**src/rtl/mem_arbiter_pkg.sv**
```systemverilog
// Shared types for the cache/memory arbiter: request/response structs,
// FSM state encoding and the owner identifier.
package mem_arbiter_pkg;

    localparam int ADDR_W = 32;
    localparam int DATA_W = 128;

    typedef struct packed {
        logic              valid;
        logic              rw;
        logic [ADDR_W-1:0] addr;
        logic [DATA_W-1:0] data;
    } mem_req_type;

    typedef struct packed {
        logic [DATA_W-1:0] data;
        logic              ready;
    } mem_data_type;

    typedef enum logic [1:0] {
        ARB_IDLE = 2'd0,
        ARB_BUSY = 2'd1,
        ARB_DONE = 2'd2
    } arb_state_t;

    typedef enum logic {
        OWN_ICACHE = 1'b0,
        OWN_DCACHE = 1'b1
    } arb_owner_t;

endpackage

```
**src/rtl/mem_arb_pick.sv**
```systemverilog
// Combinational two-way winner selection. With RR_EN a tie goes to the
// requester that did not win last time; otherwise dcache wins ties.
module mem_arb_pick
    import mem_arbiter_pkg::*;
#(
    parameter bit RR_EN = 1'b0
) (
    input  logic       ivalid_i,
    input  logic       dvalid_i,
    input  arb_owner_t last_grant_i,
    output arb_owner_t winner_o
);

    // Winner selection; a lone valid requester always wins.
    always_comb begin
        winner_o = OWN_DCACHE;
        if (ivalid_i && dvalid_i) begin
            if (RR_EN && (last_grant_i == OWN_DCACHE)) begin
                winner_o = OWN_ICACHE;
            end else begin
                winner_o = OWN_DCACHE;
            end
        end else if (ivalid_i) begin
            winner_o = OWN_ICACHE;
        end else begin
            winner_o = OWN_DCACHE;
        end
    end

endmodule

```
**src/rtl/mem_arbiter.sv**
```systemverilog
// Arbiter sharing the backing memory between icache and dcache.
// One block request is captured and held until the memory is ready, the
// response is routed to the owner, a DONE cycle separates grants, and a
// watchdog aborts a transaction that never completes.
// Optional feature: define MEM_ARB_RR_EN for round-robin tie breaking.
module mem_arbiter
    import mem_arbiter_pkg::*;
#(
    parameter int TIMEOUT_CYCLES = 64
) (
    input  logic         clock,
    input  logic         reset,
    input  mem_req_type  imem_req,
    output mem_data_type imem_data,
    input  mem_req_type  dmem_req,
    output mem_data_type dmem_data,
    output mem_req_type  mem_req,
    input  mem_data_type mem_data,
    output logic         busy,
    output logic         timeout_err
);

    localparam int WDOG_W = $clog2(TIMEOUT_CYCLES) + 1;
    localparam logic [WDOG_W-1:0] WDOG_LAST = WDOG_W'(TIMEOUT_CYCLES - 1);
    localparam logic [WDOG_W-1:0] WDOG_MAX  = {WDOG_W{1'b1}};

`ifdef MEM_ARB_RR_EN
    localparam bit RR_SEL = 1'b1;
`else
    localparam bit RR_SEL = 1'b0;
`endif

    arb_state_t         state_q, state_d;
    mem_req_type        req_q, req_d;
    arb_owner_t         owner_q, owner_d;
    arb_owner_t         last_grant_q, last_grant_d;
    logic [WDOG_W-1:0]  wdog_q, wdog_d;
    logic               terr_q, terr_d;
    arb_owner_t         win_s;
    mem_data_type       own_rsp_s;
    mem_data_type       imem_rsp_s;
    mem_data_type       dmem_rsp_s;

    mem_arb_pick #(.RR_EN(RR_SEL)) u_pick (
        .ivalid_i     (imem_req.valid),
        .dvalid_i     (dmem_req.valid),
        .last_grant_i (last_grant_q),
        .winner_o     (win_s)
    );

    // State, request, owner, watchdog and error registers.
    always_ff @(posedge clock) begin
        if (reset) begin
            state_q      <= ARB_IDLE;
            req_q        <= '0;
            owner_q      <= OWN_DCACHE;
            last_grant_q <= OWN_ICACHE;
            wdog_q       <= '0;
            terr_q       <= 1'b0;
        end else begin
            state_q      <= state_d;
            req_q        <= req_d;
            owner_q      <= owner_d;
            last_grant_q <= last_grant_d;
            wdog_q       <= wdog_d;
            terr_q       <= terr_d;
        end
    end

    // Next-state logic and owner response (zero outside BUSY).
    always_comb begin
        state_d      = state_q;
        req_d        = req_q;
        owner_d      = owner_q;
        last_grant_d = last_grant_q;
        wdog_d       = wdog_q;
        terr_d       = terr_q;
        own_rsp_s    = '0;
        case (state_q)
            ARB_IDLE: begin
                if (imem_req.valid || dmem_req.valid) begin
                    req_d        = (win_s == OWN_DCACHE) ? dmem_req : imem_req;
                    req_d.valid  = 1'b1;
                    owner_d      = win_s;
                    last_grant_d = win_s;
                    wdog_d       = '0;
                    state_d      = ARB_BUSY;
                end else begin
                    state_d = ARB_IDLE;
                end
            end
            ARB_BUSY: begin
                own_rsp_s = mem_data;
                if (mem_data.ready) begin
                    req_d.valid = 1'b0;
                    state_d     = ARB_DONE;
                end else if (wdog_q == WDOG_LAST) begin
                    // Lost response: release the owner with an empty block.
                    own_rsp_s.ready = 1'b1;
                    own_rsp_s.data  = '0;
                    terr_d          = 1'b1;
                    req_d.valid     = 1'b0;
                    state_d         = ARB_DONE;
                end else if (wdog_q != WDOG_MAX) begin
                    wdog_d = wdog_q + WDOG_W'(1);
                end else begin
                    wdog_d = wdog_q;
                end
            end
            ARB_DONE: begin
                state_d = ARB_IDLE;
            end
            default: begin
                state_d     = ARB_IDLE;
                req_d.valid = 1'b0;
            end
        endcase
    end

    // Route the owner response; the non-owner always sees an idle response.
    always_comb begin
        imem_rsp_s = '0;
        dmem_rsp_s = '0;
        if (owner_q == OWN_DCACHE) begin
            dmem_rsp_s = own_rsp_s;
        end else begin
            imem_rsp_s = own_rsp_s;
        end
    end

    assign mem_req     = req_q;
    assign imem_data   = imem_rsp_s;
    assign dmem_data   = dmem_rsp_s;
    assign busy        = (state_q != ARB_IDLE);
    assign timeout_err = terr_q;

endmodule

```
**config.mk**
```make
export PLATFORM = ihp-sg13g2
export DESIGN_NAME = mem_arbiter
export DESIGN_NICKNAME = d
export VERILOG_FILES = /design/src/rtl/mem_arbiter_pkg.sv /design/src/rtl/mem_arb_pick.sv /design/src/rtl/mem_arbiter.sv
export SDC_FILE = /design/constraint.sdc
export NUM_CORES = 1
export LEC_CHECK = 0
export BUFFER_PORTS_ARGS = -buffer_cell sg13g2_buf_2
export CAP_MARGIN = 5
export CORE_AREA = 25 25 272 275
export CTS_CLUSTER_SIZE = 8
export DETAILED_ROUTE_END_ITERATION = 8
export DIE_AREA = 0 0 297 300
export PLACE_DENSITY = 0.66
export SLEW_MARGIN = 0
export SYNTH_ARGS = -nofsm -noshare
export SYNTH_HDL_FRONTEND = slang
export SYNTH_SLANG_ARGS = --single-unit
```
**constraint.sdc**
```tcl
create_clock -name clock -period 1.1 [get_ports clock]
set_input_delay 0.22 -clock clock [delete_from_list [all_inputs] [get_ports clock]]
set_output_delay 0.22 -clock clock [all_outputs]
set_load 0.03 [all_outputs]
```
==> impl_metrics.yaml, run 1 <==
status:
  status: "finished with violations"
  violations: "max-fanout violations, negative setup slack"
clock_network:
  cts.clk_slew.worst_paths_ns: 0.03
  cts_made_buffers: 49
  cts_tree: "built"
  clk_latency_ns: 0.39
  htree_levels: 5
  cts_max_path_buffers: 3
  clock_sinks: 173
  clockRootBuffer: "buf_8"
  ctsHoldBuffers: 0
synthesis:
  synth.largest_area_cell: "dfrbpq_1"
  synth_seq_cells: 173
  synth_area_sq_um: 20100
  yosysSeqAreaShare: 0.421
  synth_top_cell_area_share: 0.421
  ys_types: 27
  postSynthAreaPerCell_sq_um: 16.1
  syn_inst: 1251
  ys_warn_count: 1
  ys_top_cells_by_area: "dfrbpq_1 42%, mux2_1 15%, nor2_1 12%, and2_1 12%, nor3_1 7.5%"
final_layout:
  layout.filler_cells: 2851
  final_common_cell: "buf_2"
  antenna_cells: 0
  seqCellArea_sq_um: 8480
  final_area_sq_um: 38200
  drive_gt1_frac: 0.512
  final_cell_mix: "647 x buf_2, 316 x nor2_1, 263 x buf_8"
  multiInputGateArea_sq_um: 10300
  area_growth_pct: 89.9
  layout.nets: 2989
sta:
  finalHoldViolCount: 0
  skew_ns: 0.0148
  rsz0062_at_grt: "yes"
  worstMarginPinSlew_ns: 0.234
  timing.final.max_slew_violations: 0
  period_share: 1.68
  drv_fanout: 1
  fmax_ghz: 0.542
  worst_slack_ns: -0.746
  min_period_ns: 1.85
  relSlewSlack: 0.907
  setup_viol: 354
floorplanning:
  rows: 65
  die_area_sq_um: 89100
  die_w_um: 297
  initial_core_util: 0.333
  die_h_um: 300
  nWellTaps: 0
  ios: 877
  core_area_sq_um: 60500
power:
  switching_power_w: 0.00568
  clkPwrFrac: 0.286
  pwr_density_cell_nw_per_um2: 593
  ir_drop_mv: 12.6
  power.share.sequential: 0.420
  intPower_w: 0.0170
  swShare: 0.250
  p_leak_nw: 1890
  comb_power_share: 0.294
global_routing:
  gr-total-overflow: 0
  grt_pass1_wl_um: 125000
  grt_antenna_before_repair: 1
  grtUsageTotal: 0.131
  grt_max_degree: 17
  grt_pass1_vias: 14000
critical_path:
  crit_start: "wdog_q[2]"
  cp.required_ns: 0.88
  r2r-end: "mem_req[95]"
  endpoint: "imem_data[82]"
  r2r_setup_slack_ns: -0.12
  crit_path_start_kind: "flip-flop"
  critPathKind: "flip-flop to output port"
  path_max_fanout: 8
  r2r_cells: 8
  cp-end-kind: "output port"
  crit-reg2reg-launch: "state_q[1]"
  arrival_ns: 1.63
drt:
  drc_errors: 0
  drt_iter0_markers: 1150
  wl_um: 101000
  wire_per_inst_um: 39.9
  antenna_left: 0
  via_per_inst: 5.55
  vias: 14100
  dr.pass1.iters: 5
place:
  gp_congestion: 0.789
  dpl-instance-area_sq_um: 30600
  port_buffers: 876
  pre_cts_slack_ns: -0.359
  dpl.hpwl_um: 76800
flow_run:
  maxCapViolations: 0
min_path:
  hold_path_class: "input port to flip-flop"
-- routing by layer --
metal	GRT usage	vias to the layer above	wire (um)
Metal4	0.0167	24	6810
Metal2	0.318	6771	52700
Metal5	0.00191	-	416
Metal3	0.202	675	41600
Metal1	-	6644	-
-- repair_timing --
action                     4_1_cts  5_1_grt
setup endpoints to repair      394      425
gates resized for setup        494      249
setup buffers                   10       31
pin swaps                       86       83
-- metrics by stage --
stage	utilization	power [W]	hold WS [ns]	setup TNS, ns	cells
2_1_floorplan	-	0.0124	0.285	-36.63	1423
3_3_place_gp	0.506	0.0147	0.274	-50.16	2444
3_5_place_dp	0.506	0.0147	0.277	-58.28	2446
4_1_cts	0.597	0.0221	0.0828	-146.38	2518
5_1_grt	0.632	0.0235	0.0564	-217.93	2545
6_report	0.632	0.0227	0.128	-168.84	2545
-- flip-flops by register name, summed over array words and instances (netlist names) --
register,count
mem_req,162
wdog_q,7
state_q,2
owner_q,1
timeout_err,1
-- worst min-delay path by stage --
| stage | startpoint | end | slack (ns) | depth (start not counted) |
|---|---|---|---|---|
| finish | imem_req[123] | mem_req[123] | 0.13 | 4 |
| global route | imem_req[123] | mem_req[123] | 0.06 | 4 |
| CTS | dmem_req[20] | mem_req[20] | 0.08 | 4 |
| detailed placement | timeout_err | timeout_err | 0.28 | 2 |
| global placement | timeout_err | timeout_err | 0.27 | 2 |
| floorplan | wdog_q[5] | wdog_q[5] | 0.29 | 2 |
-- worst max-delay path: stages (launching register included) --
cell	delay, ns
dfrbpq_1	0.19
nand4_1	0.18
nor4_2	0.20
nor3_2	0.10
buf_2	0.10
buf_8	0.09
buf_8	0.09
buf_2	0.09
and2_1	0.10
buf_4	0.11
-- logic make-up after synthesis --
group | synth area share
muxes | 0.145
other | 0.000360
DFF | 0.421
AOI/OAI and AO/OA | 0.00964
and+or+nand+nor | 0.324
buffers and inverters | 0.0998
-- final cells by class --
cell class / count / area share
Inverter: 8 / 0.00119
Tie cell: 173 / 0.0328
Clock inverter: 13 / 0.00185
Sequential cell: 173 / 0.222
Multi-Input combinational cell: 961 / 0.269
Timing Repair Buffer: 1168 / 0.434
Clock buffer: 49 / 0.0393
-- cells in the mapped netlist --
master	count
a21oi_1	6
a221oi_1	4
and2_1	260
buf_1	28
buf_16	26
buf_2	45
buf_4	4
buf_8	5
dfrbpq_1	173
inv_1	8
mux2_1	161
nand2_1	4
nand2_2	1
nand2b_1	5
nand3_1	3
nand4_1	1
nor2_1	330
nor2_2	1
nor2b_1	2
nor3_1	166
nor3_2	3
nor4_1	2
nor4_2	1
o21ai_1	9
or2_1	1
or3_1	1
tiehi	1
-- power groups by stage --
stage | clock network (W) | logic [W] | registers [W]
finish | 0.00648 | 0.00667 | 0.00953
global route | 0.00689 | 0.00699 | 0.00957
CTS | 0.00658 | 0.00600 | 0.00952
detailed placement | 0 | 0.00515 | 0.00959
global placement | 0 | 0.00510 | 0.00957
floorplan | 0 | 0.00225 | 0.0101
Power figures use the tool's default switching activity.
==> run 2: changes to the inputs <==
--- a/config.mk
+++ b/config.mk
@@ -15,4 +15,5 @@
 export SLEW_MARGIN = 0
 export SYNTH_ARGS = -nofsm -noshare
 export SYNTH_HDL_FRONTEND = slang
+export SYNTH_HIERARCHICAL = 1
 export SYNTH_SLANG_ARGS = --single-unit
==> run 2 against run 1 <==
Net effect: highest routed layer unchanged; critical endpoint is now imem_data[69]; the run still ends with max-fanout violations, negative setup slack unresolved; via count shrank 2.8%; routed wire length is 3.7% lower; core utilization fell by 2.1 points; largest cell class unchanged; largest power group unchanged; non-clock buffer count is 51 lower; first-iteration DRC count fell by 10%.
==> impl_metrics.yaml, run 2 <==
sta:
  drv_fanout: 1
  timing.final.max_slew_violations: 0
  min_period_ns: 1.86
  skew_ns: 0.0188
  relSlewSlack: 0.917
  fin_hold_ws_ns: 0.0977
  fmax_ghz: 0.539
  finalHoldViolCount: 0
  period_share: 1.69
  rsz0062_at_grt: "yes"
  setup_viol: 306
  worst_slack_ns: -0.757
  setup_tns_ns: -175.32
  worstMarginPinSlew_ns: 0.207
clock_network:
  clockRootBuffer: "buf_8"
  clock_sinks: 173
  htree_levels: 5
  cts.clk_slew.worst_paths_ns: 0.03
  cts_tree: "built"
  cts_max_path_buffers: 3
  cts_made_buffers: 49
  clk_latency_ns: 0.39
synthesis:
  synth_area_sq_um: 20100
  postSynthAreaPerCell_sq_um: 16.1
  syn_inst: 1252
  ys_warn_count: 4
global_routing:
  use_metal2: 0.300
  grt_antenna_before_repair: 2
  grtUsageTotal: 0.127
  grt_use_metal4: 0.0190
  top_usage_layer: "Metal2"
  grt_max_degree: 17
  grt_pass1_wl_um: 122000
  gr-total-overflow: 0
  metal3_usage: 0.201
  grt_pass1_vias: 13900
drt:
  drt_iter0_markers: 1033
  antenna_left: 0
  wire_per_inst_um: 39.1
  vias: 13700
  via_per_inst: 5.50
  drc_errors: 0
  dr.pass1.iters: 5
  wl_um: 97700
status:
  status: "finished with violations"
  violations: "max-fanout violations, negative setup slack"
flow_run:
  maxCapViolations: 0
floorplanning:
  die_w_um: 297
  die_h_um: 300
  rows: 65
  core_area_sq_um: 60500
  nWellTaps: 0
  initial_core_util: 0.333
  die_area_sq_um: 89100
  ios: 877
final_layout:
  layout.nets: 2938
  drive_gt1_frac: 0.507
  final_common_cell: "buf_2"
  area_growth_pct: 83.6
  largest_register_ff_count: 162
  final_cell_mix: "638 x buf_2, 307 x nor2_1, 225 x buf_8"
place:
  gp_congestion: 0.761
  dpl.hpwl_um: 75800
  port_buffers: 876
critical_path:
  cp.required_ns: 0.88
  arrival_ns: 1.64
  critPathKind: "flip-flop to output port"
  r2r_setup_slack_ns: -0.08
  cp-end-kind: "output port"
  r2r-end: "mem_req[19]"
  crit-reg2reg-launch: "state_q[0]"
  path_max_fanout: 8
  crit_path_start_kind: "flip-flop"
  r2r_cells: 10
power:
  p_leak_nw: 1930
  ir_drop_mv: 22.1
  pwr_density_cell_nw_per_um2: 610
min_path:
  hold_path_class: "input port to flip-flop"
  min_delay_path_depth: 2
  hp-start: "reset"
  hold_end: "mem_req[153]"
run 2: timing repair:
action | 4_1_cts | 5_1_grt
pin swaps | 23 | 41
setup buffers | 13 | 19
setup endpoints to repair | 363 | 419
gates resized for setup | 362 | 315
hold buffers | 0 | 0
cloned | 0 | 0
run 2: final cells by class:
class | count | area (sq um)
antenna | 2 | 10.9
clock buffer | 49 | 1500
clock inverter | 13 | 70.8
fill | 2967 | 23600
inverter | 6 | 34.5
multi-input combinational | 963 | 10100
sequential | 173 | 8480
tie | 173 | 1260
timing repair buffer | 1117 | 15400
run 2: report_power, final:
part / switching, W / internal [W]
logic: 0.00326 / 0.00324
registers: 0.000208 / 0.00931
clock network: 0.00214 / 0.00435
total: 0.00561 / 0.0169
run 2: stage by stage:
stage           util  setup WS, ns  cells  total power (W)  cell area, sq um
6_report       0.610        -0.757   2496           0.0225             36900
5_1_grt        0.610        -0.881   2496           0.0233             36900
3_5_place_dp   0.498        -0.426   2405           0.0147             30100
2_1_floorplan      -        -0.157   1424           0.0125             21500
3_3_place_gp   0.497        -0.344   2400           0.0146             30100
4_1_cts        0.571        -0.677   2480           0.0219             34600
run 2: worst max-delay path by stage:
stage | from | to | slack [ns] | cells past startpoint
final | wdog_q[3] | imem_data[69] | -0.76 | 9
after floorplan | wdog_q[0] | dmem_data[10] | -0.16 | 8
after detailed placement | state_q[1] | dmem_data[96] | -0.43 | 7
after global routing | wdog_q[3] | imem_data[69] | -0.88 | 9
after global placement | mem_data[0] | imem_data[6] | -0.34 | 7
after CTS | wdog_q[3] | imem_data[76] | -0.68 | 9
run 2: metal layers:
metal,wire (um),vias to the layer above
Metal1,-,6526
Metal2,48900,6489
Metal3,41000,662
Metal4,7310,40
Metal5,472,-
run 2: critical path, stage by stage, from the launching register on:
cell      delay (ns)
dfrbpq_1        0.19
nand4_1         0.18
nor4_2          0.20
buf_1           0.13
nor3_2          0.04
buf_8           0.10
buf_16          0.10
buf_16          0.08
and2_1          0.12
buf_4           0.12
==> run 3: changes to the inputs <==
--- a/config.mk
+++ b/config.mk
@@ -12,6 +12,7 @@
 export DETAILED_ROUTE_END_ITERATION = 8
 export DIE_AREA = 0 0 297 300
 export PLACE_DENSITY = 0.66
+export SKIP_LAST_GASP = 1
 export SLEW_MARGIN = 0
 export SYNTH_ARGS = -nofsm -noshare
 export SYNTH_HDL_FRONTEND = slang
==> run 3 against run 2 <==
Net effect: critical path depth stayed put; the run still ends with max-fanout violations, negative setup slack unresolved; cell count is 0.20% lower; fmax is 0.70% higher; via count is 0.92% lower; setup slack better by 0.013 ns; die area stayed put; critical path type unchanged.
==> impl_metrics.yaml, run 3 (synthesis gave the netlist of run 2 again) <==
status:
  status: "finished with violations"
  violations: "max-fanout violations, negative setup slack"
power:
  intPower_w: 0.0168
  p_leak_nw: 1940
  clkPwrFrac: 0.291
  swShare: 0.248
  total_power_w: 0.0224
  ir_drop_mv: 10.2
  pwr_density_cell_nw_per_um2: 614
  comb_power_share: 0.284
  power.share.sequential: 0.426
  switching_power_w: 0.00555
sta:
  setup_viol: 326
  drv_fanout: 1
  min_period_ns: 1.84
  period_share: 1.68
  finalHoldViolCount: 0
  timing.final.max_slew_violations: 0
  worst_slack_ns: -0.744
  skew_ns: 0.0195
  worstMarginPinSlew_ns: 0.213
  rsz0062_at_grt: "yes"
  relSlewSlack: 0.915
  setup_tns_ns: -174.22
  fmax_ghz: 0.542
critical_path:
  cp.required_ns: 0.88
  cp_top_family: "simple AND/OR/NAND/NOR gates"
  r2r_setup_slack_ns: -0.10
  crit_top_cell: "buf_8"
  crit_chain: "nand4_1, nor4_2, buf_1, nor3_2, buf_8, buf_16, buf_8, and2_2, buf_8"
  r2r_cells: 10
  worst_path_max_delay_cell: "nor4_2"
  cpPeakStageDelay_ns: 0.20
  crit_buf_inv: 5
  crit_path_start_kind: "flip-flop"
  critPathKind: "flip-flop to output port"
  arrival_ns: 1.62
  path_max_fanout: 8
  worstSetupPathDepth: 9
  cp-end-kind: "output port"
global_routing:
  grt_antenna_before_repair: 1
  gr-total-overflow: 0
  grt_pass1_vias: 13800
  grt_max_degree: 17
  grtUsageTotal: 0.126
  grt_pass1_wl_um: 121000
clock_network:
  clk_latency_ns: 0.39
  cts.clk_slew.worst_paths_ns: 0.03
  htree_levels: 5
  cts_max_path_buffers: 3
  cts_tree: "built"
  clockRootBuffer: "buf_8"
  clock_sinks: 173
  cts_made_buffers: 49
floorplanning:
  die_h_um: 300
  die_w_um: 297
  nWellTaps: 0
  rows: 65
  ios: 877
  die_area_sq_um: 89100
  initial_core_util: 0.333
  core_area_sq_um: 60500
final_layout:
  final_area_sq_um: 36400
  final_core_util: 0.601
  final_cell_mix: "645 x buf_2, 317 x nor2_1, 205 x buf_8"
  final_common_cell: "buf_2"
  drive_gt1_frac: 0.488
  layout.filler_cells: 3015
  area_growth_pct: 80.8
  layout.nets: 2934
  largest_register_ff_count: 162
drt:
  wl_um: 96000
  antenna_left: 0
  via_per_inst: 5.46
  wire_per_inst_um: 38.5
  wl_metal4_um: 7020
  vias: 13600
  dr_wl_metal3_um: 40400
  maxUsedRoutingLayer: "Metal5"
  dr.pass1.iters: 5
  drc_errors: 0
  drt_iter0_markers: 1147
  wl_metal2_um: 48100
place:
  gp_congestion: 0.761
  dpl-instance-area_sq_um: 30100
  dpl.hpwl_um: 75800
  port_buffers: 876
  pre_cts_slack_ns: -0.426
min_path:
  hold_path_class: "input port to flip-flop"
  min_delay_path_depth: 2
flow_run:
  maxCapViolations: 0
==> run 3: layout make-up <==
| class | count | area [sq um] | share of cell area |
|---|---|---|---|
| clock buffer | 49 | 1500 | 0.0413 |
| multi-input combinational | 963 | 10000 | 0.276 |
| clock inverter | 13 | 70.8 | 0.00194 |
| antenna | 1 | 5.44 | 0.000150 |
| inverter | 6 | 32.7 | 0.000898 |
| tie | 173 | 1260 | 0.0345 |
| timing repair buffer | 1113 | 15000 | 0.413 |
| sequential | 173 | 8480 | 0.233 |
==> run 3: timing repair <==
item | CTS | global route
hold endpoints to repair | 0 | 0
hold buffers | 0 | 0
gates resized for setup | 330 | 258
setup buffers | 13 | 16
endpoints found under the setup margin | 363 | 421
pin swaps | 23 | 43
==> run 3: path summary, 6_finish.rpt <==
path,from,end
worst min register to register,timeout_err,timeout_err
worst min-delay path,reset,mem_req[153]
worst max register to register,state_q[0],mem_req[42]
worst max-delay path,wdog_q[3],imem_data[114]
==> run 3: metal layers <==
layer	vias up	GRT usage
Metal1	6512	-
Metal2	6386	0.294
Metal3	661	0.200
Metal4	32	0.0216
Metal5	-	0.00107
==> run 3: power groups by stage <==
stage / clock (W) / combinational (W) / sequential, W
final: 0.00649 / 0.00634 / 0.00952
after detailed placement: 0 / 0.00509 / 0.00958
after floorplan: 0 / 0.00232 / 0.0101
after CTS: 0.00659 / 0.00573 / 0.00952
after global routing: 0.00692 / 0.00668 / 0.00956
after global placement: 0 / 0.00506 / 0.00956
==> run 3: per-stage QoR <==
stage | std cells | hold WS [ns]
2_1_floorplan | 1424 | 0.283
5_1_grt | 2491 | 0.0546
6_report | 2491 | 0.0945
4_1_cts | 2480 | 0.0744
3_3_place_gp | 2400 | 0.275
3_5_place_dp | 2405 | 0.284
==> run 3: worst register-to-register path, stage by stage (launching register included) <==
cell	delay (ns)
dfrbpq_1	0.18
buf_1	0.10
nor2_2	0.08
buf_1	0.08
and2_2	0.14
buf_1	0.09
buf_4	0.10
buf_16	0.08
buf_8	0.08
nor2_1	0.03
nor3_1	0.12
